**src/rtl/vga_timing_pkg.sv**
```systemverilog
// Shared raster constants (640x480@60 defaults) and the axis-total helper.
// Latency: n/a (package only). Backpressure: n/a.
package vga_timing_pkg;

    localparam int DEF_H_ACTIVE = 640;
    localparam int DEF_H_FP     = 16;
    localparam int DEF_H_SYNC   = 96;
    localparam int DEF_H_BP     = 48;
    localparam int DEF_V_ACTIVE = 480;
    localparam int DEF_V_FP     = 10;
    localparam int DEF_V_SYNC   = 2;
    localparam int DEF_V_BP     = 33;
    localparam int DEF_CW       = 12;

    function automatic int axis_total(input int active, input int fp,
                                      input int sync, input int bp);
        return active + fp + sync + bp;
    endfunction

endpackage

```
**src/rtl/vga_axis_counter.sv**
```systemverilog
// One raster axis: position counter with active/sync region decode.
// Latency: count advances on the edge where step is high. Backpressure: none, step-driven.
module vga_axis_counter
    import vga_timing_pkg::*;
#(
    parameter int ACTIVE = DEF_H_ACTIVE,
    parameter int FP     = DEF_H_FP,
    parameter int SYNC   = DEF_H_SYNC,
    parameter int BP     = DEF_H_BP,
    parameter int CW     = DEF_CW
) (
    input  logic          board_clock,
    input  logic          reset,
    input  logic          step,
    output logic [CW-1:0] count,
    output logic          wrap,
    output logic          active,
    output logic          sync
);

    localparam int TOTAL = axis_total(ACTIVE, FP, SYNC, BP);

    if (longint'(TOTAL) > (longint'(1) << CW)) begin : g_bad_total
        $error("vga_axis_counter: axis total does not fit in CW bits");
    end

    // One spare bit so region edges equal to 2^CW still compare correctly.
    localparam logic [CW:0]   ACT_END  = (CW+1)'(ACTIVE);
    localparam logic [CW:0]   SYNC_BEG = (CW+1)'(ACTIVE + FP);
    localparam logic [CW:0]   SYNC_END = (CW+1)'(ACTIVE + FP + SYNC);
    localparam logic [CW-1:0] LAST     = CW'(TOTAL - 1);

    logic [CW:0] count_x;

    assign count_x = {1'b0, count};
    assign wrap    = (count == LAST);
    assign active  = (count_x < ACT_END);
    assign sync    = (count_x >= SYNC_BEG) && (count_x < SYNC_END);

    always_ff @(posedge board_clock) begin
        if (reset) begin
            count <= '0;
        end else if (step) begin
            count <= wrap ? '0 : count + CW'(1);
        end
    end

endmodule

```
**src/rtl/vga_timing_gen.sv**
```systemverilog
// Parametrised raster timing generator: pixel strobe, h/v counters, syncs, DE, coordinates.
// Latency: outputs show pixel (h,v) one board_clock after the tick that consumed it. Backpressure: none.
module vga_timing_gen
    import vga_timing_pkg::*;
#(
    parameter int H_ACTIVE = DEF_H_ACTIVE,
    parameter int H_FP     = DEF_H_FP,
    parameter int H_SYNC   = DEF_H_SYNC,
    parameter int H_BP     = DEF_H_BP,
    parameter int V_ACTIVE = DEF_V_ACTIVE,
    parameter int V_FP     = DEF_V_FP,
    parameter int V_SYNC   = DEF_V_SYNC,
    parameter int V_BP     = DEF_V_BP,
    parameter bit HS_POL   = 1'b0,
    parameter bit VS_POL   = 1'b0,
    parameter int CLK_DIV  = 1,
    parameter int CW       = DEF_CW
) (
    input  logic          board_clock,
    input  logic          reset,
    output logic          pix_ce,
    output logic          hsync,
    output logic          vsync,
    output logic          de,
    output logic [CW-1:0] x,
    output logic [CW-1:0] y,
    output logic          line_start,
    output logic          frame_start,
    output logic [15:0]   frame_count
);

    if (CLK_DIV < 1) begin : g_bad_div
        $error("vga_timing_gen: CLK_DIV must be >= 1");
    end

    localparam int DW = (CLK_DIV > 1) ? $clog2(CLK_DIV) : 1;
    localparam logic [DW-1:0] DIV_LAST = DW'(CLK_DIV - 1);

    logic [DW-1:0] div;
    logic          tick;
    logic [CW-1:0] h, v;
    logic          h_wrap, h_act, h_sync;
    logic          v_wrap, v_act, v_sync;
    logic          v_step;
    logic          in_active;
    logic          at_origin;

    assign tick      = (div == DIV_LAST);
    assign v_step    = tick && h_wrap;
    assign in_active = h_act && v_act;

    always_ff @(posedge board_clock) begin
        if (reset) begin
            div <= '0;
        end else if (tick) begin
            div <= '0;
        end else begin
            div <= div + DW'(1);
        end
    end

    vga_axis_counter #(
        .ACTIVE (H_ACTIVE),
        .FP     (H_FP),
        .SYNC   (H_SYNC),
        .BP     (H_BP),
        .CW     (CW)
    ) u_h (
        .board_clock (board_clock),
        .reset       (reset),
        .step        (tick),
        .count       (h),
        .wrap        (h_wrap),
        .active      (h_act),
        .sync        (h_sync)
    );

    vga_axis_counter #(
        .ACTIVE (V_ACTIVE),
        .FP     (V_FP),
        .SYNC   (V_SYNC),
        .BP     (V_BP),
        .CW     (CW)
    ) u_v (
        .board_clock (board_clock),
        .reset       (reset),
        .step        (v_step),
        .count       (v),
        .wrap        (v_wrap),
        .active      (v_act),
        .sync        (v_sync)
    );

    // at_origin tracks "(h,v) == (0,0)" so frame_start needs no wide compare.
    always_ff @(posedge board_clock) begin
        if (reset) begin
            at_origin   <= 1'b1;
            pix_ce      <= 1'b0;
            de          <= 1'b0;
            x           <= '0;
            y           <= '0;
            line_start  <= 1'b0;
            frame_start <= 1'b0;
            frame_count <= '0;
            hsync       <= ~HS_POL;
            vsync       <= ~VS_POL;
        end else if (tick) begin
            at_origin   <= h_wrap && v_wrap;
            pix_ce      <= 1'b1;
            de          <= in_active;
            x           <= in_active ? h : '0;
            y           <= in_active ? v : '0;
            line_start  <= (h == '0);
            frame_start <= at_origin;
            hsync       <= h_sync ? HS_POL : ~HS_POL;
            vsync       <= v_sync ? VS_POL : ~VS_POL;
            if (at_origin) begin
                frame_count <= frame_count + 16'd1;
            end
        end else begin
            pix_ce      <= 1'b0;
            line_start  <= 1'b0;
            frame_start <= 1'b0;
        end
    end

endmodule
```
**config.mk**
```make
export PLATFORM = ihp-sg13g2
export DESIGN_NAME = vga_timing_gen
export DESIGN_NICKNAME = d
export VERILOG_FILES = /design/src/rtl/vga_timing_pkg.sv /design/src/rtl/vga_axis_counter.sv /design/src/rtl/vga_timing_gen.sv
export SDC_FILE = /design/constraint.sdc
export NUM_CORES = 1
export LEC_CHECK = 0
export BUFFER_PORTS_ARGS = -buffer_cell sg13g2_buf_1
export CAP_MARGIN = 20
export CORE_ASPECT_RATIO = 1.4
export CORE_MARGIN = 25
export CORE_UTILIZATION = 51
export CTS_CLUSTER_SIZE = 7
export DETAILED_ROUTE_END_ITERATION = 6
export GPL_TIMING_DRIVEN = 0
export PLACE_DENSITY = 0.77
export SKIP_LAST_GASP = 1
export SYNTH_ARGS = -nofsm -noshare
export SYNTH_HDL_FRONTEND = slang
export SYNTH_HIERARCHICAL = 1
export SYNTH_SLANG_ARGS = --single-unit
```
**constraint.sdc**
```tcl
create_clock -name board_clock -period 1.65 [get_ports board_clock]
set_clock_uncertainty 0.15 [all_clocks]
set_input_delay 0.0825 -clock board_clock [delete_from_list [all_inputs] [get_ports board_clock]]
set_output_delay 0.0825 -clock board_clock [all_outputs]
set_load 0.02 [all_outputs]
```
==> results.toml, run 1 <==
[status]
status = "finished with violations"
violations = "fanout limit"

[layout]
layout_commonest_cell = "buf_1"
nets = 511
area_growth_pct = 26.32
num_antenna_cells = 0
most-common-layout-cells = "buf_1 (85), tiehi (72), nor2_1 (68), dfrbpq_1 (63), a22oi_1 (25)"
drive_gt1_share_pct = 9.126

[floorplan]
taps = 0
start_util_pct = 53.36
ioPinCount = 48
die_area_mm2 = 0.02565
die_w_um = 142.7
rows = 33
die_h_um = 179.8
core_mm2 = 0.01150

[placement]
io_buffers = 46
pre_cts_ws_ns = -0.2691
gp_congestion = 0.5227
place.detailed.hpwl_um = 8942

[power_and_ir_drop]
power_density_mw_per_mm2 = 478.4
vdd_drop_max_mv = 5.125
p_leak_uw = 0.2691

[timing]
setup_viol_count_final = 0
finalCriticalPeriod_ns = 1.589
drv_slew = 0
worst_pin_slew_ns = 0.3693
fmax_mhz = 629.3
fanout_violations = 1
rsz0062_at_grt = "true"
hold_viol = 0
finalCritPeriodShare_pct = 96.31
max-slew-margin-rel_pct = 85.27
fin_ws_ns = 0.06095
whs_ns = 0.1744

[cts]
cts.sink_count = 72
cts_htree_levels = 4
cts.reportedPaths.clkPinSlew_ns = 0.03
cts_root_buf = "buf_4"
cts_tree = "built"
clock_path_buffers = 2
insertion_delay_ns = 0.33
cts_buffers = 17

[synth]
syn_area_per_cell_um2 = 17.88
synthFlopType = "dfrbpq_1"
synth_comb_area_leader = "simple AND/OR/NAND/NOR gates"
synthMuxAreaShare_pct = 1.775
synthXorXnorAreaFrac_pct = 7.100
synth_area_mm2 = 0.006134
yosysSeqAreaShare_pct = 57.51
yosys_warnings = 5
ys_ff_latch = 72
ys_types = 30
synth_compound_gate_area_share_pct = 6.611
netlist_instances = 343
synth-simple-area-share_pct = 22.57

[critical_path]
path_cells = "buf_8, nor3_2, and4_1, and2_1, nor2b_2, nand3_1, buf_2, buf_8, nor4_2, xnor2_1, nor2_1"
cp_num_buf_inv = 3
cp_num_cells = 11
reg2reg_depth = 11
path_class = "reg -> reg"
cp_top_family = "simple AND/OR/NAND/NOR gates"
worstPathMaxFanout = 8
crit_arrival_ns = 1.65
end_kind = "register"
cp_common_cell = "buf_8"
start_kind = "register"
required_ns = 1.71
critPathMaxStageDelay_ns = 0.19
ff2ff_setup_slack_ns = 0.06
critPathSlowestCell = "dfrbpq_2"

[detailed_routing]
drt-initial-drc-count = 114
first_pass_iters = 4
avgViaCountPerCell = 5.340
drtAntennaViolNets = 0
wl_per_cell_um = 22.66
wirelength_um = 11670
vias = 2750
drc = 0

[min_path]
hold_depth = 3
hold_path_class = "in -> reg"

[grt]
grt-ovfl-total = 0
antenna_found_initial = 0
grt_pass1_wl_um = 18150
grt_max_degree = 17
grt_pass1_vias = 2766
global_route.usage.total_pct = 6.458

[run]
max_cap_violations = 0
-- where the power goes --
| group | internal, uW | switching, uW |
|---|---|---|
| sequential | 2380 | 10.5 |
| combinational | 31.9 | 81.1 |
| clock | 744 | 463 |
-- worst paths after layout --
check          startpoint             to
min reg2reg          y[1]           y[1]
min                 reset   u_v/count[6]
max reg2reg  u_h/count[7]  u_v/count[10]
max          u_h/count[7]  u_v/count[10]
-- per-layer routing --
layer / GRT usage, % / part of all wire, % / up-vias / routed length (um)
Metal5: 0 / 0 / - / 0
Metal4: 0.2201 / 4.3 / 0 / 496
Metal1: - / - / 1500 / -
Metal2: 17.48 / 56 / 1178 / 6589
Metal3: 9.123 / 39 / 72 / 4584
-- cells by family after synthesis --
kind of cell,Yosys count
flops,72
mux,6
buf+inv,35
simple gates,157
compound gates,39
xor+xnor,30
other cells,4
-- per-stage QoR --
step | area, um^2 | total power (uW) | std cells | setup TNS, ns | utilization, %
2_1_floorplan | 6639 | 2479 | 412 | 0 | -
3_3_place_gp | 6973 | 2505 | 458 | -0.5946 | 60.65
3_5_place_dp | 7074 | 2515 | 472 | -1.433 | 61.54
4_1_cts | 7588 | 3729 | 499 | -0.002058 | 66.00
5_1_grt | 7749 | 3820 | 515 | -0.1246 | 67.41
6_report | 7749 | 3707 | 515 | 0 | 67.41
-- Yosys cell counts, types with 2 or more instances --
master / number / area [um^2]
nand3_1: 8 / 72.58
tiehi: 3 / 21.77
xor2_1: 9 / 130.6
a21oi_1: 6 / 54.43
dfrbpq_1: 72 / 3527
nand2_1: 13 / 94.35
a21o_1: 2 / 25.40
and4_1: 2 / 29.03
or3_1: 4 / 50.80
buf_1: 14 / 101.6
buf_2: 5 / 45.36
nor4_1: 11 / 119.8
inv_1: 15 / 81.65
and2_1: 7 / 63.50
nand2b_1: 4 / 36.29
nor2b_1: 7 / 63.50
a22oi_1: 25 / 271.2
o21ai_1: 6 / 54.43
mux2_1: 6 / 108.9
and3_1: 3 / 38.10
nand4_1: 11 / 119.8
nor4_2: 2 / 43.55
nor2_1: 69 / 500.8
xnor2_1: 21 / 304.8
nor3_1: 13 / 117.9
-- registers in the layout, indices dropped and copies added, names as in the netlist --
signal / count
pix_ce: 1
de: 1
vsync: 1
hsync: 1
x: 12
div: 1
line_start: 1
y: 12
frame_start: 1
u_v/count: 12
u_h/count: 12
frame_count: 16
at_origin: 1
-- worst min-delay path: cells and delay by family --
family                 cells  cell delay (ns)
buffers and inverters      2             0.50
AND/OR/NAND/NOR            1             0.04
-- cell type report --
cell class | instances | area, um^2
clock buffer | 17 | 391.9
clock inverter | 8 | 43.55
timing repair buffer | 78 | 611.5
buffer | 20 | 165.1
sequential | 72 | 3544
fill | 570 | 3747
multi-input combinational | 232 | 2382
inverter | 15 | 81.65
tie | 73 | 529.8
-- repair_timing --
action	in CTS	in global routing
hold endpoints to repair	25	0
setup endpoints to repair	9	26
resized for setup	11	11
setup buffers	1	16
pin swaps	1	4
hold buffers	1	0
(Power assumes the default switching activity.)
==> inputs of run 2 (changes only) <==
--- a/config.mk
+++ b/config.mk
@@ -5,6 +5,7 @@
 export SDC_FILE = /design/constraint.sdc
 export NUM_CORES = 1
 export LEC_CHECK = 0
+export ABC_AREA = 1
 export BUFFER_PORTS_ARGS = -buffer_cell sg13g2_buf_1
 export CAP_MARGIN = 20
 export CORE_ASPECT_RATIO = 1.4
==> run 2 against run 1 <==
The run still ends with fanout limit unresolved. Global-route usage increased by 0.46 points. Clock power about the same. Synthesized cell count increased by 9.0%. First-iteration DRC count increased by 100%. Combinational power increased by 4%. Core utilization increased by 0.93 points. Wire length increased by 4.2%. Worst hold slack got worse by 0.0086 ns. Register-to-register slack improved by 0.03 ns. Sequential power about the same. Critical path depth decreased by 2. Critical endpoint is now u_v/count[9]. Largest cell class unchanged.
==> results.toml, run 2 <==
[critical_path]
cp-endpoint = "u_v/count[9]"
worstReg2RegStart = "u_h/count[9]"
r2r-end = "u_v/count[9]"
critPathMaxStageDelay_ns = 0.24
critPathSlowestCell = "dfrbpq_1"
path_cells = "nand2_2, nor3_2, and2_1, nor2b_2, nand3_1, nor2_2, nand3_1, nand2_1, nor2b_2"
ff2ff_setup_slack_ns = 0.09
end_kind = "register"
start_kind = "register"
required_ns = 1.71
reg2reg_depth = 9
crit_start = "u_h/count[9]"
path_class = "reg -> reg"
worstPathMaxFanout = 5
crit_arrival_ns = 1.62

[power_and_ir_drop]
p_leak_uw = 0.2523
vdd_drop_max_mv = 5.214
power_density_mw_per_mm2 = 480.5

[synth]
synthMuxAreaShare_pct = 0
synth_compound_gate_area_share_pct = 6.874
synthXorXnorAreaFrac_pct = 0.7189
ys_ff_latch = 72
synth_top_area_share_pct = 58.23
synth_commonest_cells = "dfrbpq_1 (72), nor2_1 (69), nand2_1 (49)"
yosysSeqAreaShare_pct = 58.23
yosys_warnings = 5
synthFlopType = "dfrbpq_1"
synth-simple-area-share_pct = 27.95
netlist_instances = 374
synth_area_mm2 = 0.006058
synth_area_leaders = "dfrbpq_1 (58%), nor2_1 (8.3%), nand2_1 (5.9%)"
syn_area_per_cell_um2 = 16.20
synth_comb_area_leader = "simple AND/OR/NAND/NOR gates"
ys_types = 28
yosysMostFrequentCell = "dfrbpq_1"
yosys.area.top_type = "dfrbpq_1"

[detailed_routing]
drtAntennaViolNets = 0
wirelength_um = 12160
vias = 3017
drt-initial-drc-count = 230
wl_per_cell_um = 21.60
first_pass_iters = 4
avgViaCountPerCell = 5.359
drc = 0

[layout]
num_antenna_cells = 0
largest_reg_flops = 16
most-common-layout-cells = "buf_1 (100), tiehi (72), nor2_1 (66), dfrbpq_1 (62), inv_1 (48)"
area_growth_pct = 28.33
drive_gt1_share_pct = 10.83
nets = 559
layout_commonest_cell = "buf_1"
largest_register = "frame_count"

[timing]
worst_pin_slew_ns = 0.2145
fin_tns_setup_ns = 0
finalCriticalPeriod_ns = 1.557
rsz0062_at_grt = "true"
finalCritPeriodShare_pct = 94.37
hold_viol = 0
fmax_mhz = 642.3
setup_viol_count_final = 0
fanout_violations = 1
max-slew-margin-rel_pct = 91.45
drv_slew = 0
fin_ws_ns = 0.09298

[cts]
insertion_delay_ns = 0.34
cts_tree = "built"
cts_htree_levels = 4
cts.reportedPaths.clkPinSlew_ns = 0.03
clock_path_buffers = 2
cts_buffers = 17
cts_root_buf = "buf_4"
cts.sink_count = 72

[grt]
grt_pass1_vias = 2991
antenna_found_initial = 0
grt_pass1_wl_um = 19160
grt_max_degree = 17
global_route.usage.total_pct = 6.918
grt-ovfl-total = 0

[floorplan]
ioPinCount = 48
taps = 0
die_w_um = 142.1
rows = 33
start_util_pct = 53.25
die_area_mm2 = 0.02543
core_mm2 = 0.01138
die_h_um = 179.0

[status]
violations = "fanout limit"
status = "finished with violations"

[placement]
io_buffers = 47
gp_congestion = 0.5109
pre_cts_ws_ns = -0.2996
place.detailed.hpwl_um = 9048

[min_path]
hold_path_class = "reg -> reg"

[run]
max_cap_violations = 0
## run 2: cell types whose count changed in the layout (fill, tap and decap cells not counted), moves of 7 or more
cell / before / now
xor2_1: 9 / 0
nor3_1: 12 / 23
nand2_1: 13 / 44
xnor2_1: 21 / 3
nand2_2: 0 / 7
inv_1: 23 / 48
nand3_1: 8 / 16
buf_1: 85 / 100
## run 2: layer usage
metal | track usage, % | wire length [um] | vias up
Metal3 | 9.565 | 4738 | 105
Metal4 | 0.3144 | 588 | 0
Metal5 | 0 | 0 | -
Metal2 | 18.96 | 6837 | 1324
Metal1 | - | - | 1588
## run 2: report_power, final
group | switching [uW] | internal [uW] | total, uW
Sequential | 8.87 | 2380 | 2390
Clock | 487 | 745 | 1230
Combinational | 85.8 | 31.8 | 118
Total | 582 | 3150 | 3740
## run 2: through the flow
step	util (%)	area (um^2)	hold slack [ns]	std cells	power [uW]
global placement	60.65	6900	0.1413	490	2503
detailed placement	61.36	6980	0.1595	501	2512
CTS	66.76	7595	0.1711	548	3737
global route	68.34	7775	0.1879	563	3845
finish	68.34	7775	0.1659	563	3735
floorplan	-	6559	-0.008780	443	2477
## run 2: timing repair
item,CTS,global route
pin swaps,8,10
resized for setup,4,23
hold buffers,1,0
setup buffers,21,17
hold endpoints to repair,6,0
endpoints found under the setup margin,13,35
## run 2: area by class of cell
class / instances / area, um^2
clock inverters: 8 / 43.55
fillers: 594 / 3602
inverters: 43 / 254.0
clock buffers: 17 / 391.9
tie cells: 73 / 529.8
multi-input cells: 244 / 2208
repair buffers: 95 / 705.8
plain buffers: 11 / 96.16
flip-flops and latches: 72 / 3545
## run 2: cells by family (layout without fill, tap and decap cells)
| kind of cell | after synthesis | after routing |
|---|---|---|
| AND/OR/NAND/NOR | 200 | 200 |
| buffers and inverters | 54 | 174 |
| AO/OA/AOI/OAI | 41 | 41 |
| other | 4 | 73 |
| flip-flops | 72 | 72 |
| XOR/XNOR | 3 | 3 |
## run 2: how the worst min path moves through the flow
stage | start | end | cells after the start
2_1_floorplan | reset | u_h/count[0] | 1
3_5_place_dp | frame_count[1] | frame_count[1] | 2
5_1_grt | frame_count[1] | frame_count[1] | 2
4_1_cts | de | de | 2
3_3_place_gp | de | de | 2
6_report | de | de | 2
## run 2: critical path, delay by kind of cell (launching register included)
family        cells  cell delay [ns]
flops             1             0.24
simple gates      9             1.04
==> inputs of run 3 (changes only) <==
--- a/config.mk
+++ b/config.mk
@@ -9,8 +9,8 @@
 export BUFFER_PORTS_ARGS = -buffer_cell sg13g2_buf_1
 export CAP_MARGIN = 20
 export CORE_ASPECT_RATIO = 1.4
-export CORE_MARGIN = 25
-export CORE_UTILIZATION = 51
+export CORE_MARGIN = 22
+export CORE_UTILIZATION = 50
 export CTS_CLUSTER_SIZE = 7
 export DETAILED_ROUTE_END_ITERATION = 6
 export GPL_TIMING_DRIVEN = 0
@@ -18,5 +18,4 @@
 export SKIP_LAST_GASP = 1
 export SYNTH_ARGS = -nofsm -noshare
 export SYNTH_HDL_FRONTEND = slang
-export SYNTH_HIERARCHICAL = 1
 export SYNTH_SLANG_ARGS = --single-unit
==> run 3 against run 2 <==
The run ends with fanout limit, setup timing unresolved. Clock power about the same. Sequential power down 7%. Synthesized cell count is 8.3% lower. Maximum frequency decreased by 7.0%. Design area decreased by 7.8%. Non-clock buffer count is 18 lower. Power fell by 6.0%. Via count shrank 11%. Critical endpoint is now u_v.count[9]. Largest power group unchanged.
==> results.toml, run 3 <==
[grt]
grt_pass1_wl_um = 16070
grt_pass1_vias = 2644
use_metal3_pct = 9.327
grt_max_degree = 17
grt_util_metal2_pct = 16.93
grt_most_used_layer = "Metal2"
grtUsagemetal4_pct = 0.3505
antenna_found_initial = 0
grt-ovfl-total = 0
global_route.usage.total_pct = 6.413

[cts]
cts.sink_count = 67
insertion_delay_ns = 0.33
cts_htree_levels = 4
cts_root_buf = "buf_4"
cts_tree = "built"
cts_buffers = 17
cts.reportedPaths.clkPinSlew_ns = 0.03
clock_path_buffers = 2

[min_path]
hold_end = "x[1]"
min_from = "x[1]"
hold_path_class = "reg -> reg"
hold_depth = 2

[placement]
dp_cells = 462
pre_cts_ws_ns = -0.2437
place.detailed.hpwl_um = 7603
gp_congestion = 0.4993
io_buffers = 41

[timing]
fmax_mhz = 597.1
finalCriticalPeriod_ns = 1.675
drv_slew = 0
max-slew-margin-rel_pct = 88.94
setup_viol_count_final = 2
whs_ns = 0.1340
fanout_violations = 1
hold_viol = 0
fin_ws_ns = -0.02467
finalCritPeriodShare_pct = 101.5
rsz0062_at_grt = "true"
worst_pin_slew_ns = 0.2774

[synth]
synth_top_area_share_pct = 58.98
ys_ff_latch = 67
yosysMostFrequentCell = "dfrbpq_1"
synth_commonest_cells = "dfrbpq_1 (67), nor2_1 (47), inv_1 (46)"
synth_area_leaders = "dfrbpq_1 (59%), nor3_1 (6.7%), nor2_1 (6.1%)"
syn_area_per_cell_um2 = 16.22
netlist_instances = 343
yosys_warnings = 1
synth_area_mm2 = 0.005565
synthFlopType = "dfrbpq_1"
yosys.area.top_type = "dfrbpq_1"
ys_types = 27
yosysSeqAreaShare_pct = 58.98

[detailed_routing]
wl_metal4_um = 605
wl_per_cell_um = 19.15
vias = 2675
drc = 0
drtAntennaViolNets = 0
drt-metal2-wl_um = 5371
metal3_length_um = 3961
first_pass_iters = 4
avgViaCountPerCell = 5.154
wirelength_um = 9938
drt-initial-drc-count = 152

[critical_path]
crit_arrival_ns = 1.71
worstReg2RegStart = "u_h.count[1]"
end_kind = "register"
ff2ff_setup_slack_ns = -0.02
reg2reg_depth = 10
path_class = "reg -> reg"
worstPathMaxFanout = 5
required_ns = 1.69
start_kind = "register"
r2r-end = "u_v.count[9]"

[power_and_ir_drop]
design_power_total_uw = 3512
p_sw_uw = 526.4
power_density_mw_per_mm2 = 489.8
p_leak_uw = 0.2511
clockPowerShare_pct = 34.2
swShare_pct = 14.99
p_seq_share_pct = 63.1
internal_power_uw = 2986
combPwrFrac_pct = 2.7
vdd_drop_max_mv = 6.575

[layout]
area_growth_pct = 28.86
drive_gt1_share_pct = 9.827
largest_register = "frame_count"
post-route-util_pct = 66.76
most-common-layout-cells = "buf_1 (82), tiehi (67), dfrbpq_1 (64), inv_1 (58), nor2_1 (44)"
nets = 510
num_antenna_cells = 0
reg_top3 = "frame_count: 16 flops, u_h.count: 12 flops, u_v.count: 12 flops"
layout_commonest_cell = "buf_1"
layout.cells.non_filler = 519
largest_reg_flops = 16

[floorplan]
die_w_um = 133.2
ioPinCount = 48
start_util_pct = 51.81
die_area_mm2 = 0.02248
taps = 0
core_mm2 = 0.01074
die_h_um = 168.8
rows = 32

[run]
max_cap_violations = 0

[status]
status = "finished with violations"
violations = "fanout limit, setup timing"
==> run 3: cell count changes after synthesis, sizes merged, moves of 4 or more <==
cell    before  now
a21oi       12    8
a22oi       25    2
dfrbpq      72   67
inv         43   50
nand2       51   45
nand3       16    6
nand4        6   10
nor2        72   51
nor2b       12    5
nor3        30   48
o21ai        4   20
==> run 3: area by class of cell <==
cell class              count  area, um^2
multi-input cells         211        1927
repair buffers             75       573.4
fillers                   559        3571
clock buffers              17       391.9
inverters                  50       295.7
plain buffers              13       94.35
flip-flops and latches     67        3288
tie cells                  73       529.8
clock inverters            13       70.76
==> run 3: stage by stage <==
stage	setup TNS [ns]	cell area (um^2)
after floorplan	0	6080
after CTS	0	6998
after detailed placement	-1.683	6428
after global placement	-1.380	6378
final	-0.04170	7171
after global routing	-0.4844	7171
==> run 3: worst max-delay path by stage <==
stage                        start              end  slack, ns  cells after the start
floorplan           frame_count[0]  frame_count[15]       0.10                      9
global placement               div     u_v.count[9]      -0.23                      9
detailed placement             div     u_v.count[9]      -0.24                      9
CTS                   u_h.count[1]     u_v.count[9]       0.01                      9
global route          u_h.count[1]     u_v.count[9]      -0.11                     10
finish                u_h.count[1]     u_v.count[9]      -0.02                     10
==> run 3: metal layers <==
metal,vias up,share of wire [%]
Metal5,-,0
Metal4,0,6.1
Metal3,91,40
Metal2,1135,54
Metal1,1449,-
==> run 3: critical path: stages, from the launching register on <==
cell and delay (ns):
dfrbpq_1 0.21, nand2_1 0.08, nor3_2 0.16, nand4_1 0.14, buf_2 0.12, nor3_2 0.17
nand3_1 0.14, buf_4 0.11, inv_4 0.03, nand2_2 0.06, a221oi_1 0.15
==> run 3: cells by family after synthesis <==
kind of cell | Yosys count | share of synthesized area (%)
other cells | 2 | 0.2608
simple gates | 176 | 27.62
xor+xnor | 3 | 0.7825
buf+inv | 63 | 6.912
flops | 67 | 58.98
compound gates | 32 | 5.444
==> run 3: power groups by stage <==
| stage | sequential, uW | combinational [uW] | clock (uW) |
|---|---|---|---|
| 2_1_floorplan | 2240 | 54.7 | 0 |
| 3_3_place_gp | 2240 | 80.0 | 0 |
| 3_5_place_dp | 2240 | 85.4 | 0 |
| 4_1_cts | 2220 | 88.5 | 1230 |
| 5_1_grt | 2220 | 107 | 1310 |
| 6_report | 2220 | 94.0 | 1200 |
==> run 3: repair_timing <==
action | in CTS | in global routing
gates resized for setup | 2 | 12
pin swaps | 6 | 13
hold endpoints to repair | 14 | 0
setup buffers | 10 | 16
hold buffers | 1 | 0
endpoints found under the setup margin | 12 | 17
